[config.mk]
export PLATFORM = asap7
export DESIGN_NAME = id_ex_stage_flat
export DESIGN_NICKNAME = d
export VERILOG_FILES = /design/src/rtl/id_ex_stage_pkg.sv /design/src/rtl/id_ex_stage_if.sv /design/src/rtl/id_ex_stage_hazard_detect.sv /design/src/rtl/id_ex_stage.sv /design/src/flat_wrapper.sv
export SDC_FILE = /design/constraint.sdc
export NUM_CORES = 1
export LEC_CHECK = 0
export BUFFER_PORTS_ARGS = -buffer_cell BUFx2_ASAP7_75t_R
export CELL_PAD_IN_SITES_DETAIL_PLACEMENT = 1
export CELL_PAD_IN_SITES_GLOBAL_PLACEMENT = 1
export CORE_UTILIZATION = 40
export CORNER = TC
export CTS_CLUSTER_SIZE = 16
export DETAILED_ROUTE_END_ITERATION = 8
export PLACE_DENSITY_LB_ADDON = 0.1
export REMOVE_ABC_BUFFERS = 1
export SLEW_MARGIN = 10
export SYNTH_ARGS = -nofsm -noshare
export SYNTH_HDL_FRONTEND = slang
export SYNTH_HIERARCHICAL = 1
export SYNTH_MINIMUM_KEEP_SIZE = 0
export SYNTH_SLANG_ARGS = --single-unit
[constraint.sdc]
# times in ps, capacitances in fF
create_clock -name clk -period 390 [get_ports clk]
set_input_delay 39 -clock clk [delete_from_list [all_inputs] [get_ports clk]]
set_output_delay 39 -clock clk [all_outputs]
set_load 10 [all_outputs]
[src/rtl/id_ex_stage_pkg.sv]
// id_ex_stage_pkg: pipeline control encoding shared by decoder, ID/EX and EX/MEM
package id_ex_stage_pkg;
  localparam logic [1:0] ALU_OP_RTYPE = 2'b00;
  localparam logic [1:0] ALU_OP_ADD   = 2'b01;
  localparam logic [1:0] ALU_OP_SUB   = 2'b10;
  typedef struct packed {
    logic       regDst;
    logic       aluSrc;
    logic       memToReg;
    logic       regWrite;
    logic       memWrite;
    logic       branch;
    logic       jump;
    logic       extOp;
    logic       memRead;
    logic [1:0] aluOp;
  } ctrl_t;
  localparam ctrl_t CTRL_BUBBLE = '0;
endpackage

[src/rtl/id_ex_stage_if.sv]
// id_ex_stage_if: decode-side inputs and execute-side outputs of the ID/EX boundary
interface id_ex_stage_if #(parameter int DATA_W = 32, parameter int REG_AW = 5);
  logic              id_valid;
  logic              id_reg_dst, id_alu_src, id_mem_to_reg, id_reg_write, id_mem_write;
  logic              id_branch, id_jump, id_ext_op, id_mem_read;
  logic [1:0]        id_alu_op;
  logic [DATA_W-1:0] id_pc_plus4, id_rs_data, id_rt_data;
  logic [15:0]       id_imm16;
  logic [REG_AW-1:0] id_rs, id_rt, id_rd;
  logic              flush;
  logic              stall;
  logic              ex_valid;
  logic              ex_reg_dst, ex_alu_src, ex_mem_to_reg, ex_reg_write, ex_mem_write;
  logic              ex_branch, ex_jump, ex_ext_op, ex_mem_read;
  logic [1:0]        ex_alu_op;
  logic [DATA_W-1:0] ex_pc_plus4, ex_rs_data, ex_rt_data, ex_imm;
  logic [REG_AW-1:0] ex_rs, ex_rt, ex_rd;
  modport master (
    output id_valid, id_reg_dst, id_alu_src, id_mem_to_reg, id_reg_write, id_mem_write,
           id_branch, id_jump, id_ext_op, id_mem_read, id_alu_op, id_pc_plus4,
           id_rs_data, id_rt_data, id_imm16, id_rs, id_rt, id_rd, flush,
    input  stall, ex_valid, ex_reg_dst, ex_alu_src, ex_mem_to_reg, ex_reg_write,
           ex_mem_write, ex_branch, ex_jump, ex_ext_op, ex_mem_read, ex_alu_op,
           ex_pc_plus4, ex_rs_data, ex_rt_data, ex_imm, ex_rs, ex_rt, ex_rd
  );
  modport slave (
    input  id_valid, id_reg_dst, id_alu_src, id_mem_to_reg, id_reg_write, id_mem_write,
           id_branch, id_jump, id_ext_op, id_mem_read, id_alu_op, id_pc_plus4,
           id_rs_data, id_rt_data, id_imm16, id_rs, id_rt, id_rd, flush,
    output stall, ex_valid, ex_reg_dst, ex_alu_src, ex_mem_to_reg, ex_reg_write,
           ex_mem_write, ex_branch, ex_jump, ex_ext_op, ex_mem_read, ex_alu_op,
           ex_pc_plus4, ex_rs_data, ex_rt_data, ex_imm, ex_rs, ex_rt, ex_rd
  );
endinterface

[src/rtl/id_ex_stage_hazard_detect.sv]
// hazard_detect: load-use detection between the load in EX and the instruction in ID
module hazard_detect #(parameter int REG_AW = 5) (
  input  logic              exValid,
  input  logic              exMemRead,
  input  logic [REG_AW-1:0] exRt,
  input  logic              idValid,
  input  logic              idJump,
  input  logic              idRegDst,
  input  logic              idBranch,
  input  logic              idMemWrite,
  input  logic [REG_AW-1:0] idRs,
  input  logic [REG_AW-1:0] idRt,
  input  logic              flush,
  output logic              stall,
  output logic              hz
);
  logic usesRs, usesRt;
  assign usesRs = idValid & ~idJump;
  assign usesRt = idValid & (idRegDst | idBranch | idMemWrite);
  assign hz = exValid & exMemRead & (exRt != '0) &
              ((usesRs & (exRt == idRs)) | (usesRt & (exRt == idRt)));
  assign stall = hz & ~flush;
endmodule

[src/rtl/id_ex_stage.sv]
// id_ex_stage: ID/EX pipeline register with immediate extension, load-use bubble and flush
module id_ex_stage
  import id_ex_stage_pkg::*;
#(parameter int DATA_W = 32, parameter int REG_AW = 5) (
  input logic          clk,
  input logic          rst_n,
  id_ex_stage_if.slave bus
);
  logic              hz, bubble, exValid;
  logic [DATA_W-1:0] immExt;
  ctrl_t             idCtrl, nextCtrl, exCtrl;
  logic [DATA_W-1:0] exPcPlus4, exRsData, exRtData, exImm;
  logic [REG_AW-1:0] exRs, exRt, exRd;
  hazard_detect #(.REG_AW(REG_AW)) uHazard (
    .exValid(exValid), .exMemRead(exCtrl.memRead), .exRt(exRt),
    .idValid(bus.id_valid), .idJump(bus.id_jump), .idRegDst(bus.id_reg_dst),
    .idBranch(bus.id_branch), .idMemWrite(bus.id_mem_write),
    .idRs(bus.id_rs), .idRt(bus.id_rt), .flush(bus.flush),
    .stall(bus.stall), .hz(hz)
  );
  assign bubble = bus.flush | hz;
  assign immExt = bus.id_ext_op ? {{(DATA_W-16){bus.id_imm16[15]}}, bus.id_imm16}
                                : {{(DATA_W-16){1'b0}}, bus.id_imm16};
  // jump leaves the decoder's ALU class undefined, so it is pinned to R-type
  assign idCtrl = '{regDst: bus.id_reg_dst, aluSrc: bus.id_alu_src,
                    memToReg: bus.id_mem_to_reg, regWrite: bus.id_reg_write,
                    memWrite: bus.id_mem_write, branch: bus.id_branch,
                    jump: bus.id_jump, extOp: bus.id_ext_op, memRead: bus.id_mem_read,
                    aluOp: bus.id_jump ? ALU_OP_RTYPE : bus.id_alu_op};
  assign nextCtrl = (bubble | ~bus.id_valid) ? CTRL_BUBBLE : idCtrl;
  // pipeline register: capture decode, or insert a cleared bubble on flush/hazard
  always_ff @(posedge clk or negedge rst_n) begin
    if (!rst_n) begin
      exValid   <= 1'b0;
      exCtrl    <= CTRL_BUBBLE;
      exPcPlus4 <= '0;
      exRsData  <= '0;
      exRtData  <= '0;
      exImm     <= '0;
      exRs      <= '0;
      exRt      <= '0;
      exRd      <= '0;
    end else begin
      exValid   <= bus.id_valid & ~bubble;
      exCtrl    <= nextCtrl;
      exPcPlus4 <= bubble ? '0 : bus.id_pc_plus4;
      exRsData  <= bubble ? '0 : bus.id_rs_data;
      exRtData  <= bubble ? '0 : bus.id_rt_data;
      exImm     <= bubble ? '0 : immExt;
      exRs      <= bubble ? '0 : bus.id_rs;
      exRt      <= bubble ? '0 : bus.id_rt;
      exRd      <= bubble ? '0 : bus.id_rd;
    end
  end
  assign bus.ex_valid      = exValid;
  assign bus.ex_reg_dst    = exCtrl.regDst;
  assign bus.ex_alu_src    = exCtrl.aluSrc;
  assign bus.ex_mem_to_reg = exCtrl.memToReg;
  assign bus.ex_reg_write  = exCtrl.regWrite;
  assign bus.ex_mem_write  = exCtrl.memWrite;
  assign bus.ex_branch     = exCtrl.branch;
  assign bus.ex_jump       = exCtrl.jump;
  assign bus.ex_ext_op     = exCtrl.extOp;
  assign bus.ex_mem_read   = exCtrl.memRead;
  assign bus.ex_alu_op     = exCtrl.aluOp;
  assign bus.ex_pc_plus4   = exPcPlus4;
  assign bus.ex_rs_data    = exRsData;
  assign bus.ex_rt_data    = exRtData;
  assign bus.ex_imm        = exImm;
  assign bus.ex_rs         = exRs;
  assign bus.ex_rt         = exRt;
  assign bus.ex_rd         = exRd;
endmodule

[src/flat_wrapper.sv]
// flat-port wrapper written by rule: the top's interface ports become plain ports
module id_ex_stage_flat import id_ex_stage_pkg::*;
#(parameter int DATA_W = 32, parameter int REG_AW = 5)
  (clk, rst_n, bus_id_valid, bus_id_reg_dst, bus_id_alu_src, bus_id_mem_to_reg, bus_id_reg_write, bus_id_mem_write, bus_id_branch, bus_id_jump, bus_id_ext_op, bus_id_mem_read, bus_id_alu_op, bus_id_pc_plus4, bus_id_rs_data, bus_id_rt_data, bus_id_imm16, bus_id_rs, bus_id_rt, bus_id_rd, bus_flush, bus_stall, bus_ex_valid, bus_ex_reg_dst, bus_ex_alu_src, bus_ex_mem_to_reg, bus_ex_reg_write, bus_ex_mem_write, bus_ex_branch, bus_ex_jump, bus_ex_ext_op, bus_ex_mem_read, bus_ex_alu_op, bus_ex_pc_plus4, bus_ex_rs_data, bus_ex_rt_data, bus_ex_imm, bus_ex_rs, bus_ex_rt, bus_ex_rd);
  id_ex_stage_if #(.DATA_W(DATA_W), .REG_AW(REG_AW)) bus_i ();
  input logic clk;
  input logic rst_n;
  input wire logic [$bits(bus_i.id_valid)-1:0] bus_id_valid;
  input wire logic [$bits(bus_i.id_reg_dst)-1:0] bus_id_reg_dst;
  input wire logic [$bits(bus_i.id_alu_src)-1:0] bus_id_alu_src;
  input wire logic [$bits(bus_i.id_mem_to_reg)-1:0] bus_id_mem_to_reg;
  input wire logic [$bits(bus_i.id_reg_write)-1:0] bus_id_reg_write;
  input wire logic [$bits(bus_i.id_mem_write)-1:0] bus_id_mem_write;
  input wire logic [$bits(bus_i.id_branch)-1:0] bus_id_branch;
  input wire logic [$bits(bus_i.id_jump)-1:0] bus_id_jump;
  input wire logic [$bits(bus_i.id_ext_op)-1:0] bus_id_ext_op;
  input wire logic [$bits(bus_i.id_mem_read)-1:0] bus_id_mem_read;
  input wire logic [$bits(bus_i.id_alu_op)-1:0] bus_id_alu_op;
  input wire logic [$bits(bus_i.id_pc_plus4)-1:0] bus_id_pc_plus4;
  input wire logic [$bits(bus_i.id_rs_data)-1:0] bus_id_rs_data;
  input wire logic [$bits(bus_i.id_rt_data)-1:0] bus_id_rt_data;
  input wire logic [$bits(bus_i.id_imm16)-1:0] bus_id_imm16;
  input wire logic [$bits(bus_i.id_rs)-1:0] bus_id_rs;
  input wire logic [$bits(bus_i.id_rt)-1:0] bus_id_rt;
  input wire logic [$bits(bus_i.id_rd)-1:0] bus_id_rd;
  input wire logic [$bits(bus_i.flush)-1:0] bus_flush;
  output wire logic [$bits(bus_i.stall)-1:0] bus_stall;
  output wire logic [$bits(bus_i.ex_valid)-1:0] bus_ex_valid;
  output wire logic [$bits(bus_i.ex_reg_dst)-1:0] bus_ex_reg_dst;
  output wire logic [$bits(bus_i.ex_alu_src)-1:0] bus_ex_alu_src;
  output wire logic [$bits(bus_i.ex_mem_to_reg)-1:0] bus_ex_mem_to_reg;
  output wire logic [$bits(bus_i.ex_reg_write)-1:0] bus_ex_reg_write;
  output wire logic [$bits(bus_i.ex_mem_write)-1:0] bus_ex_mem_write;
  output wire logic [$bits(bus_i.ex_branch)-1:0] bus_ex_branch;
  output wire logic [$bits(bus_i.ex_jump)-1:0] bus_ex_jump;
  output wire logic [$bits(bus_i.ex_ext_op)-1:0] bus_ex_ext_op;
  output wire logic [$bits(bus_i.ex_mem_read)-1:0] bus_ex_mem_read;
  output wire logic [$bits(bus_i.ex_alu_op)-1:0] bus_ex_alu_op;
  output wire logic [$bits(bus_i.ex_pc_plus4)-1:0] bus_ex_pc_plus4;
  output wire logic [$bits(bus_i.ex_rs_data)-1:0] bus_ex_rs_data;
  output wire logic [$bits(bus_i.ex_rt_data)-1:0] bus_ex_rt_data;
  output wire logic [$bits(bus_i.ex_imm)-1:0] bus_ex_imm;
  output wire logic [$bits(bus_i.ex_rs)-1:0] bus_ex_rs;
  output wire logic [$bits(bus_i.ex_rt)-1:0] bus_ex_rt;
  output wire logic [$bits(bus_i.ex_rd)-1:0] bus_ex_rd;
  assign bus_i.id_valid = bus_id_valid;
  assign bus_i.id_reg_dst = bus_id_reg_dst;
  assign bus_i.id_alu_src = bus_id_alu_src;
  assign bus_i.id_mem_to_reg = bus_id_mem_to_reg;
  assign bus_i.id_reg_write = bus_id_reg_write;
  assign bus_i.id_mem_write = bus_id_mem_write;
  assign bus_i.id_branch = bus_id_branch;
  assign bus_i.id_jump = bus_id_jump;
  assign bus_i.id_ext_op = bus_id_ext_op;
  assign bus_i.id_mem_read = bus_id_mem_read;
  assign bus_i.id_alu_op = bus_id_alu_op;
  assign bus_i.id_pc_plus4 = bus_id_pc_plus4;
  assign bus_i.id_rs_data = bus_id_rs_data;
  assign bus_i.id_rt_data = bus_id_rt_data;
  assign bus_i.id_imm16 = bus_id_imm16;
  assign bus_i.id_rs = bus_id_rs;
  assign bus_i.id_rt = bus_id_rt;
  assign bus_i.id_rd = bus_id_rd;
  assign bus_i.flush = bus_flush;
  assign bus_stall = bus_i.stall;
  assign bus_ex_valid = bus_i.ex_valid;
  assign bus_ex_reg_dst = bus_i.ex_reg_dst;
  assign bus_ex_alu_src = bus_i.ex_alu_src;
  assign bus_ex_mem_to_reg = bus_i.ex_mem_to_reg;
  assign bus_ex_reg_write = bus_i.ex_reg_write;
  assign bus_ex_mem_write = bus_i.ex_mem_write;
  assign bus_ex_branch = bus_i.ex_branch;
  assign bus_ex_jump = bus_i.ex_jump;
  assign bus_ex_ext_op = bus_i.ex_ext_op;
  assign bus_ex_mem_read = bus_i.ex_mem_read;
  assign bus_ex_alu_op = bus_i.ex_alu_op;
  assign bus_ex_pc_plus4 = bus_i.ex_pc_plus4;
  assign bus_ex_rs_data = bus_i.ex_rs_data;
  assign bus_ex_rt_data = bus_i.ex_rt_data;
  assign bus_ex_imm = bus_i.ex_imm;
  assign bus_ex_rs = bus_i.ex_rs;
  assign bus_ex_rt = bus_i.ex_rt;
  assign bus_ex_rd = bus_i.ex_rd;
  id_ex_stage #(.DATA_W(DATA_W), .REG_AW(REG_AW)) u_core (.clk(clk), .rst_n(rst_n), .bus(bus_i));
endmodule
==> impl_metrics.env, run 1 <==
export IMPL_final_nets=1341
export IMPL_place_ws_ps=57.9
export IMPL_clockBufferDepth=2
export IMPL_period_share_pct=94.6
export IMPL_place_area_um2=107
export IMPL_yosysUniqueCellTypes=19
export IMPL_p_leak_nw=94.4
export IMPL_dpl_cell_count=989
export IMPL_worstReg2RegStart="u_core/bus.ex_rt[1]"
export IMPL_tightest_slew_ps=117
export IMPL_gp_congestion=0.558
export IMPL_startpoint_type="flip-flop"
export IMPL_rsz0062_at_grt="no"
export IMPL_syn_area_per_cell_um2=0.164
export IMPL_initial_core_util_pct=40.8
export IMPL_drc=0
export IMPL_netlist_area_leader_share_pct=67.8
export IMPL_critPathRequiredTime_ps=452
export IMPL_cap_viol_max_count=0
export IMPL_area_delta_synth_final_pct=69.6
export IMPL_postCtsSetupBuffers=0
export IMPL_ctsResizeCount=0
export IMPL_peakVddDrop_mv=3.28
export IMPL_dr_pass1_iters=3
export IMPL_cts_tree="done"
export IMPL_rows=51
export IMPL_place_hpwl_mm=1.54
export IMPL_final_cells=1314
export IMPL_yosysWarningCount=34
export IMPL_clkLatencyLatePin_ps=83
export IMPL_setup_tns_ps=0
export IMPL_synthTopCellsByArea="DFFASRHQNx1 68%, AND2x2 13%, INVx1 8.0%"
export IMPL_fin_crit_ps=369
export IMPL_arrival_ps=431
export IMPL_postSynthCellCount=476
export IMPL_clk_pin_slew_worst_paths_ps=18
export IMPL_r2r_slack_ps=21
export IMPL_route_vias_total=7240
export IMPL_first_global_vias=6991
export IMPL_slew_headroom_pct=63.4
export IMPL_fmax_mhz=2710
export IMPL_wl_per_cell_um=2.28
export IMPL_cts_root_buf="BUFx4"
export IMPL_cts_sinks=140
export IMPL_detail_route_vias_per_cell=5.51
export IMPL_status="finished clean"
export IMPL_ant_nets=0
export IMPL_clock_skew_ps=6.25
export IMPL_power_density_nw_per_um2=7490
export IMPL_port_buffers=297
export IMPL_ios=298
export IMPL_synth_largest_area_cell="DFFASRHQNx1"
export IMPL_path_class="reg2reg"
export IMPL_cts_made_buffers=17
export IMPL_wl_mm=3.00
export IMPL_min_path_type="in2reg"
export IMPL_maxSlewViolCount=0
export IMPL_drt_initial_drc_count=87
export IMPL_crit_start="u_core/bus.ex_rt[1]"
export IMPL_grt_util_all_layers_pct=11.7
export IMPL_ys_seq_area_share_pct=67.8
export IMPL_hold_viol_final=0
export IMPL_grt_max_degree=92
export IMPL_diodes=0
export IMPL_finalWorstSetupSlack_ps=21.0
export IMPL_die_h_um=16.0
export IMPL_grt_ovfl_total=0
export IMPL_htree_levels=4
export IMPL_core_um2=192
export IMPL_crit_path_end_kind="flip-flop"
export IMPL_drive_above_1_share_pct=63.0
export IMPL_holdWs_ps=8.42
export IMPL_die_w_um=16.0
export IMPL_ys_ff_latch=140
export IMPL_die_area_um2=256
export IMPL_holdBufCountCts=205
export IMPL_fillers=1641
export IMPL_setup_viol=0
export IMPL_path_max_fanout=22
export IMPL_synth_area_um2=78.3
export IMPL_final_cell_area_um2=133
export IMPL_grt_pass1_wl_mm=3.72
export IMPL_worstHoldStart="bus_id_rt_data[0]"
synth_stat cells:
| cell | count |
|---|---|
| AND4x1 | 5 |
| AND2x2 | 119 |
| XNOR2x2 | 3 |
| NOR2x2 | 1 |
| OA211x2 | 1 |
| BUFx3 | 1 |
| AND2x4 | 10 |
| BUFx2 | 18 |
| OR3x1 | 1 |
| AND3x1 | 11 |
| OA21x2 | 2 |
| TIEHIx1 | 1 |
| XNOR2x1 | 6 |
| BUFx12f | 1 |
| AOI21x1 | 1 |
| INVx1 | 143 |
| DFFASRHQNx1 | 140 |
| BUFx6f | 11 |
| OR5x1 | 1 |
worst max-delay path, cell delays in order (launching register included):
cell         delay [ps]
DFFASRHQNx1          58
INVx1                27
INVx1                21
OA21x2               27
AND4x1               21
OA21x2               29
NOR2x2               42
BUFx3                52
AND4x1               40
BUFx2                22
cell type report:
class / count / area, um2 / share of cell area (%)
well taps: 102 / 2.97 / 2.24
inverters: 143 / 6.25 / 4.71
clock buffers: 21 / 3.89 / 2.93
flip-flops and latches: 140 / 53.1 / 40.0
tie cells: 140 / 6.12 / 4.61
clock inverters: 11 / 1.05 / 0.790
multi-input cells: 161 / 15.7 / 11.8
repair buffers: 596 / 43.8 / 33.0
cell families (layout without fill, tap and decap cells):
group                  after synthesis  count (layout)  synth area share (%)
AO/OA/AOI/OAI                        4               4                 0.559
XOR/XNOR                             9               9                  1.96
other                                1             140                0.0559
buffers and inverters              174             771                  12.2
AND/OR/NAND/NOR                    148             148                  17.5
flip-flops                         140             140                  67.8
through the flow:
step	utilization [%]	power, W
after floorplan	-	0.000470
after global placement	55.5	0.000536
after detailed placement	55.5	0.000539
after CTS	65.9	0.000968
after global routing	69.2	0.00102
final	69.2	0.000995
final timing paths:
| kind | endpoint | cells past startpoint |
|---|---|---|
| setup / recovery | u_core/bus.ex_alu_op[0] | 9 |
| hold reg to reg | u_core/bus.ex_pc_plus4[10] | 5 |
| max in group asynchronous | u_core/bus.ex_pc_plus4[6] | 5 |
| hold / removal | u_core/bus.ex_rt_data[0] | 4 |
| min in group asynchronous | u_core/bus.ex_imm[2] | 4 |
| setup reg to reg | u_core/bus.ex_alu_op[0] | 9 |
per-layer routing:
layer  global-route usage (%)  share of wire [%]  routed length [um]  up-vias
M2                       20.6                 29                 857     3834
M3                       25.4                 55                1660      612
M7                          0                  0                   0        -
M4                       4.75                9.3                 278      201
M6                          0                  0                   0        0
M1                          -                  -                   -     2593
M5                       6.39                6.7                 200        0
cell usage in the layout, fill, tap and decap left out, drive strengths merged:
| master | Yosys | routed |
|---|---|---|
| OA211 | 1 | 1 |
| AOI21 | 1 | 1 |
| OR3 | 1 | 1 |
| OA21 | 2 | 2 |
| AND3 | 11 | 11 |
| DFFASRHQN | 140 | 140 |
| NOR2 | 1 | 1 |
| OR5 | 1 | 1 |
| TIEHI | 1 | 140 |
| AND2 | 129 | 129 |
| INV | 143 | 154 |
| XNOR2 | 9 | 9 |
| AND4 | 5 | 5 |
| BUF | 31 | 617 |
power breakdown:
group	switching, W	total [W]	internal (W)	leakage, nW
clock	0.000186	0.000405	0.000218	6.99
sequential	0.00000755	0.000322	0.000315	22.5
combinational	0.000165	0.000269	0.000103	65.0
No activity file was read; power rests on OpenSTA's default activity.
==> inputs of run 2 (changes only) <==
Settings changed: RECOVER_POWER from default to 50, TNS_END_PERCENT from default to 5.
==> impl_metrics.env, run 2 (synthesis gave the netlist of run 1 again) <==
export IMPL_cts_root_buf="BUFx4"
export IMPL_clock_skew_ps=6.80
export IMPL_initial_core_util_pct=40.8
export IMPL_tightest_slew_ps=396
export IMPL_die_area_um2=256
export IMPL_finalWorstSetupSlack_ps=21.3
export IMPL_htree_levels=4
export IMPL_hold_viol_final=0
export IMPL_ios=298
export IMPL_area_delta_synth_final_pct=69.4
export IMPL_setup_viol=0
export IMPL_diodes=0
export IMPL_critPathRequiredTime_ps=452
export IMPL_cap_viol_max_count=0
export IMPL_wl_m3_mm=1.66
export IMPL_holdBufCountCts=205
export IMPL_arrival_ps=431
export IMPL_rsz0062_at_grt="no"
export IMPL_status="finished with violations"
export IMPL_ctsResizeCount=0
export IMPL_clockBufferDepth=2
export IMPL_peakVddDrop_mv=3.29
export IMPL_wl_m2_um=861
export IMPL_clkLatencyLatePin_ps=83
export IMPL_grt_pass1_wl_mm=3.72
export IMPL_gp_congestion=0.558
export IMPL_p_sw_w=0.000360
export IMPL_detail_route_vias_per_cell=5.51
export IMPL_dr_pass1_iters=3
export IMPL_power_density_nw_per_um2=7510
export IMPL_path_max_fanout=22
export IMPL_postCtsSetupBuffers=0
export IMPL_p_total_w=0.000996
export IMPL_combPwrFrac_pct=26.9
export IMPL_switching_share_pct=36.2
export IMPL_cts_made_buffers=17
export IMPL_place_ws_ps=57.9
export IMPL_die_w_um=16.0
export IMPL_wl_mm=3.00
export IMPL_path_class="reg2reg"
export IMPL_top_layer="M5"
export IMPL_rows=51
export IMPL_drive_above_1_share_pct=63.0
export IMPL_core_um2=192
export IMPL_die_h_um=16.0
export IMPL_clkPwrFrac_pct=40.7
export IMPL_grt_util_all_layers_pct=11.7
export IMPL_wl_m4_um=280
export IMPL_period_share_pct=94.5
export IMPL_violations="max-slew violations"
export IMPL_fin_util_pct=69.2
export IMPL_port_buffers=297
export IMPL_ant_nets=0
export IMPL_final_nets=1341
export IMPL_clk_pin_slew_worst_paths_ps=17
export IMPL_startpoint_type="flip-flop"
export IMPL_fin_crit_ps=369
export IMPL_final_cell_mix="593 x BUFx2, 143 x INVx1, 140 x DFFASRHQNx1, 140 x TIEHIx1, 119 x AND2x2"
export IMPL_route_vias_total=7245
export IMPL_min_path_type="in2reg"
export IMPL_grt_ovfl_total=0
export IMPL_internal_power_w=0.000636
export IMPL_holdWs_ps=8.66
export IMPL_final_common_cell="BUFx2"
export IMPL_p_leak_nw=94.2
export IMPL_wl_per_cell_um=2.29
export IMPL_grt_max_degree=92
export IMPL_place_hpwl_mm=1.54
export IMPL_cts_sinks=140
export IMPL_setup_tns_ps=0
export IMPL_fmax_mhz=2710
export IMPL_maxSlewViolCount=92
export IMPL_power_frac_seq_pct=32.4
export IMPL_first_global_vias=6991
export IMPL_drc=0
export IMPL_cts_tree="done"
export IMPL_drt_initial_drc_count=112
export IMPL_slew_headroom_pct=-23.7
export IMPL_crit_path_end_kind="flip-flop"
-- run 2: cell types whose count changed in the layout (fill, tap and decap cells not counted) --
cell | before | now
BUFx10 | 18 | 17
BUFx2 | 591 | 593
BUFx4 | 2 | 1
-- run 2: layout make-up --
class	instances	area (um2)
fill	1641	59.2
sequential	140	53.1
timing repair buffer	596	43.6
multi-input combinational	161	15.7
inverter	143	6.25
tie	140	6.12
clock buffer	21	3.89
tap	102	2.97
clock inverter	11	1.05
-- run 2: path summary, 6_finish.rpt --
| check | slack, ps | startpoint | cells after the start | endpoint |
|---|---|---|---|---|
| min in group asynchronous | 25 | rst_n | 4 | u_core/bus.ex_imm[2] |
| setup / recovery | 21 | u_core/bus.ex_rt[1] | 9 | u_core/bus.ex_alu_op[0] |
| setup reg to reg | 21 | u_core/bus.ex_rt[1] | 9 | u_core/bus.ex_alu_op[0] |
| max in group asynchronous | 120 | rst_n | 5 | u_core/bus.ex_rs_data[28] |
| hold reg to reg | 169 | u_core/bus.ex_valid | 5 | u_core/bus.ex_imm[9] |
| hold / removal | 9 | bus_id_rd[4] | 4 | u_core/bus.ex_rd[4] |
-- run 2: layer usage --
metal  track usage (%)  vias to the layer above
M3                25.4                      613
M4                4.75                      201
M7                   0                        -
M2                20.6                     3838
M1                   -                     2593
M5                6.39                        0
M6                   0                        0
-- run 2: worst max-delay path: stages, from the launching register on --
cell         delay (ps)
DFFASRHQNx1          58
INVx1                27
INVx1                21
OA21x2               27
AND4x1               21
OA21x2               29
NOR2x2               42
BUFx3                52
AND4x1               40
BUFx2                22
-- run 2: per-stage QoR --
| stage | cells | instance area (um2) |
|---|---|---|
| floorplan | 584 | 81.1 |
| global placement | 989 | 107 |
| detailed placement | 989 | 107 |
| CTS | 1226 | 126 |
| global route | 1314 | 133 |
| finish | 1314 | 133 |
-- run 2: power by group through the flow --
stage          Sequential, W  Clock (W)  Combinational, W
2_1_floorplan       0.000327          0          0.000143
3_3_place_gp        0.000327          0          0.000209
3_5_place_dp        0.000328          0          0.000211
4_1_cts             0.000321   0.000402          0.000245
5_1_grt             0.000323   0.000419          0.000276
6_report            0.000322   0.000406          0.000268
==> inputs of run 3 (changes only) <==
Settings changed: CORE_UTILIZATION 40 to 34, CTS_BUF_LIST from default to BUFx4_ASAP7_75t_R, REMOVE_ABC_BUFFERS 1 to default.
Clock period 390 ps to 330 ps, I/O delays scaled along.
==> impl_metrics.env, run 3 (synthesis gave the netlist of run 1 again) <==
export IMPL_final_common_cell="BUFx2"
export IMPL_setup_viol=1
export IMPL_slew_headroom_pct=41.8
export IMPL_peakVddDrop_mv=2.71
export IMPL_startpoint_type="flip-flop"
export IMPL_grt_max_degree=54
export IMPL_htree_levels=4
export IMPL_first_global_vias=6668
export IMPL_grt_pass1_wl_mm=3.42
export IMPL_final_nets=1347
export IMPL_initial_core_util_pct=34.9
export IMPL_cts_made_buffers=17
export IMPL_final_cells=1327
export IMPL_path_buf_inv=2
export IMPL_cap_viol_max_count=0
export IMPL_internal_power_w=0.000614
export IMPL_path_cells="INVx2 -> XNOR2x1 -> AND4x1 -> AND3x1 -> OA211x2 -> BUFx6f"
export IMPL_drc=0
export IMPL_combPwrFrac_pct=30.8
export IMPL_maxSlewViolCount=0
export IMPL_arrival_ps=297
export IMPL_p_total_w=0.00101
export IMPL_wl_m3_mm=1.26
export IMPL_hold_viol_final=0
export IMPL_clkLatencyLatePin_ps=75
export IMPL_rsz0062_at_grt="yes"
export IMPL_p_sw_w=0.000394
export IMPL_die_h_um=17.2
export IMPL_cts_sinks=140
export IMPL_critPathRequiredTime_ps=297
export IMPL_dr_pass1_iters=3
export IMPL_route_vias_total=6741
export IMPL_area_delta_synth_final_pct=68.2
export IMPL_clk_pin_slew_worst_paths_ps=27
export IMPL_clockBufferDepth=2
export IMPL_place_area_um2=107
export IMPL_die_w_um=17.2
export IMPL_path_max_fanout=4
export IMPL_gp_congestion=0.561
export IMPL_wl_per_cell_um=1.81
export IMPL_drt_initial_drc_count=79
export IMPL_period_share_pct=100
export IMPL_p_leak_nw=91.8
export IMPL_wl_m2_um=774
export IMPL_fin_crit_ps=330
export IMPL_detail_route_vias_per_cell=5.08
export IMPL_fmax_mhz=3030
export IMPL_final_cell_mix="596 x BUFx2, 140 x DFFASRHQNx1, 140 x TIEHIx1"
export IMPL_switching_share_pct=39.1
export IMPL_die_area_um2=295
export IMPL_violations="negative setup slack"
export IMPL_grt_ovfl_total=0
export IMPL_power_density_nw_per_um2=7660
export IMPL_cts_tree="done"
export IMPL_ant_nets=0
export IMPL_crit_path_end_kind="primary output"
export IMPL_path_class="reg2out"
export IMPL_core_um2=225
export IMPL_finalWorstSetupSlack_ps=-0.166
export IMPL_ios=298
export IMPL_wl_mm=2.40
export IMPL_power_frac_seq_pct=37.4
export IMPL_crit_family="flip-flops"
export IMPL_worst_path_max_delay_cell="DFFASRHQNx1"
export IMPL_status="finished with violations"
export IMPL_fillers=1856
export IMPL_slowest_delay_ps=64
export IMPL_cts_root_buf="BUFx4"
export IMPL_clock_skew_ps=5.97
export IMPL_place_hpwl_mm=1.55
export IMPL_dpl_cell_count=998
export IMPL_grt_util_all_layers_pct=9.23
export IMPL_clkPwrFrac_pct=31.7
export IMPL_port_buffers=297
export IMPL_tightest_slew_ps=186
export IMPL_wl_m4_um=214
export IMPL_diodes=0
export IMPL_min_path_type="in2reg"
export IMPL_rows=55
export IMPL_final_cell_area_um2=132
export IMPL_drive_above_1_share_pct=63.6
==> run 3: cell types whose count changed in the layout (fill, tap and decap cells not counted) <==
cell    previous run  this run
INVx2              0         6
BUFx4              1        19
BUFx8              1         0
BUFx2            593       596
INVx5              3         2
INVx3              1         2
INVx6              2         4
INVx1            143       138
BUFx10            17         1
INVx4              5         3
==> run 3: layer usage <==
| layer | share of wire, % | global-route usage [%] | up-vias |
|---|---|---|---|
| M1 | - | - | 2605 |
| M2 | 32 | 17.8 | 3493 |
| M3 | 53 | 19.3 | 459 |
| M4 | 8.9 | 4.01 | 184 |
| M5 | 6.2 | 4.30 | 0 |
| M6 | 0 | 0 | 0 |
| M7 | 0 | 0 | - |
==> run 3: repair_timing <==
action,4_1_cts,5_1_grt
setup buffers,1,0
hold buffers,207,90
gates resized for setup,7,0
pin swaps,5,0
setup endpoints to repair,1,1
hold endpoints to repair,186,46
==> run 3: area by class of cell <==
cell class | instances | area, um2 | area share (%)
Clock buffer | 19 | 1.94 | 1.47
Inverter | 143 | 6.33 | 4.81
Sequential cell | 140 | 53.1 | 40.3
Clock inverter | 12 | 1.14 | 0.864
Timing Repair Buffer | 602 | 44.2 | 33.6
Tap cell | 110 | 3.21 | 2.44
Multi-Input combinational cell | 161 | 15.7 | 11.9
Tie cell | 140 | 6.12 | 4.65
==> run 3: through the flow <==
step           hold slack [ps]  setup TNS (ps)  utilization, %  worst slack [ps]
6_report                  6.73          -0.166            58.6            -0.166
4_1_cts                  -27.6               0            55.8              1.27
2_1_floorplan             11.8               0               -              2.01
3_5_place_dp              52.7               0            47.6              32.9
3_3_place_gp              52.5               0            47.6              34.5
5_1_grt                 0.0798           -15.4            58.6             -15.4
==> run 3: final timing paths <==
path | startpoint | endpoint | slack, ps | depth (start not counted)
setup / recovery | u_core/bus.ex_rt[4] | bus_stall | -0.2 | 6
hold / removal | bus_id_pc_plus4[25] | u_core/bus.ex_pc_plus4[25] | 7 | 4
hold reg to reg | u_core/bus.ex_valid | u_core/bus.ex_jump | 156 | 6
max in group asynchronous | rst_n | u_core/bus.ex_rt_data[22] | 191 | 5
setup reg to reg | u_core/bus.ex_rt[4] | u_core/bus.ex_alu_op[1] | 18 | 9
min in group asynchronous | rst_n | u_core/bus.ex_rt[1] | 11 | 4
==> run 3: power by group through the flow <==
stage	Combinational (W)	Clock [W]	Sequential [W]
final	0.000311	0.000320	0.000377
after global routing	0.000323	0.000339	0.000378
after CTS	0.000291	0.000324	0.000377
after detailed placement	0.000250	0	0.000387
after global placement	0.000248	0	0.000387
after floorplan	0.000177	0	0.000386
==> run 3: worst reg2reg max path, delay by kind of cell (launching register included) <==
family | cells | stage delay [ps]
XOR/XNOR | 1 | 25
buffers and inverters | 3 | 80
AO/OA/AOI/OAI | 1 | 27
AND/OR/NAND/NOR | 4 | 110
flip-flops | 1 | 64
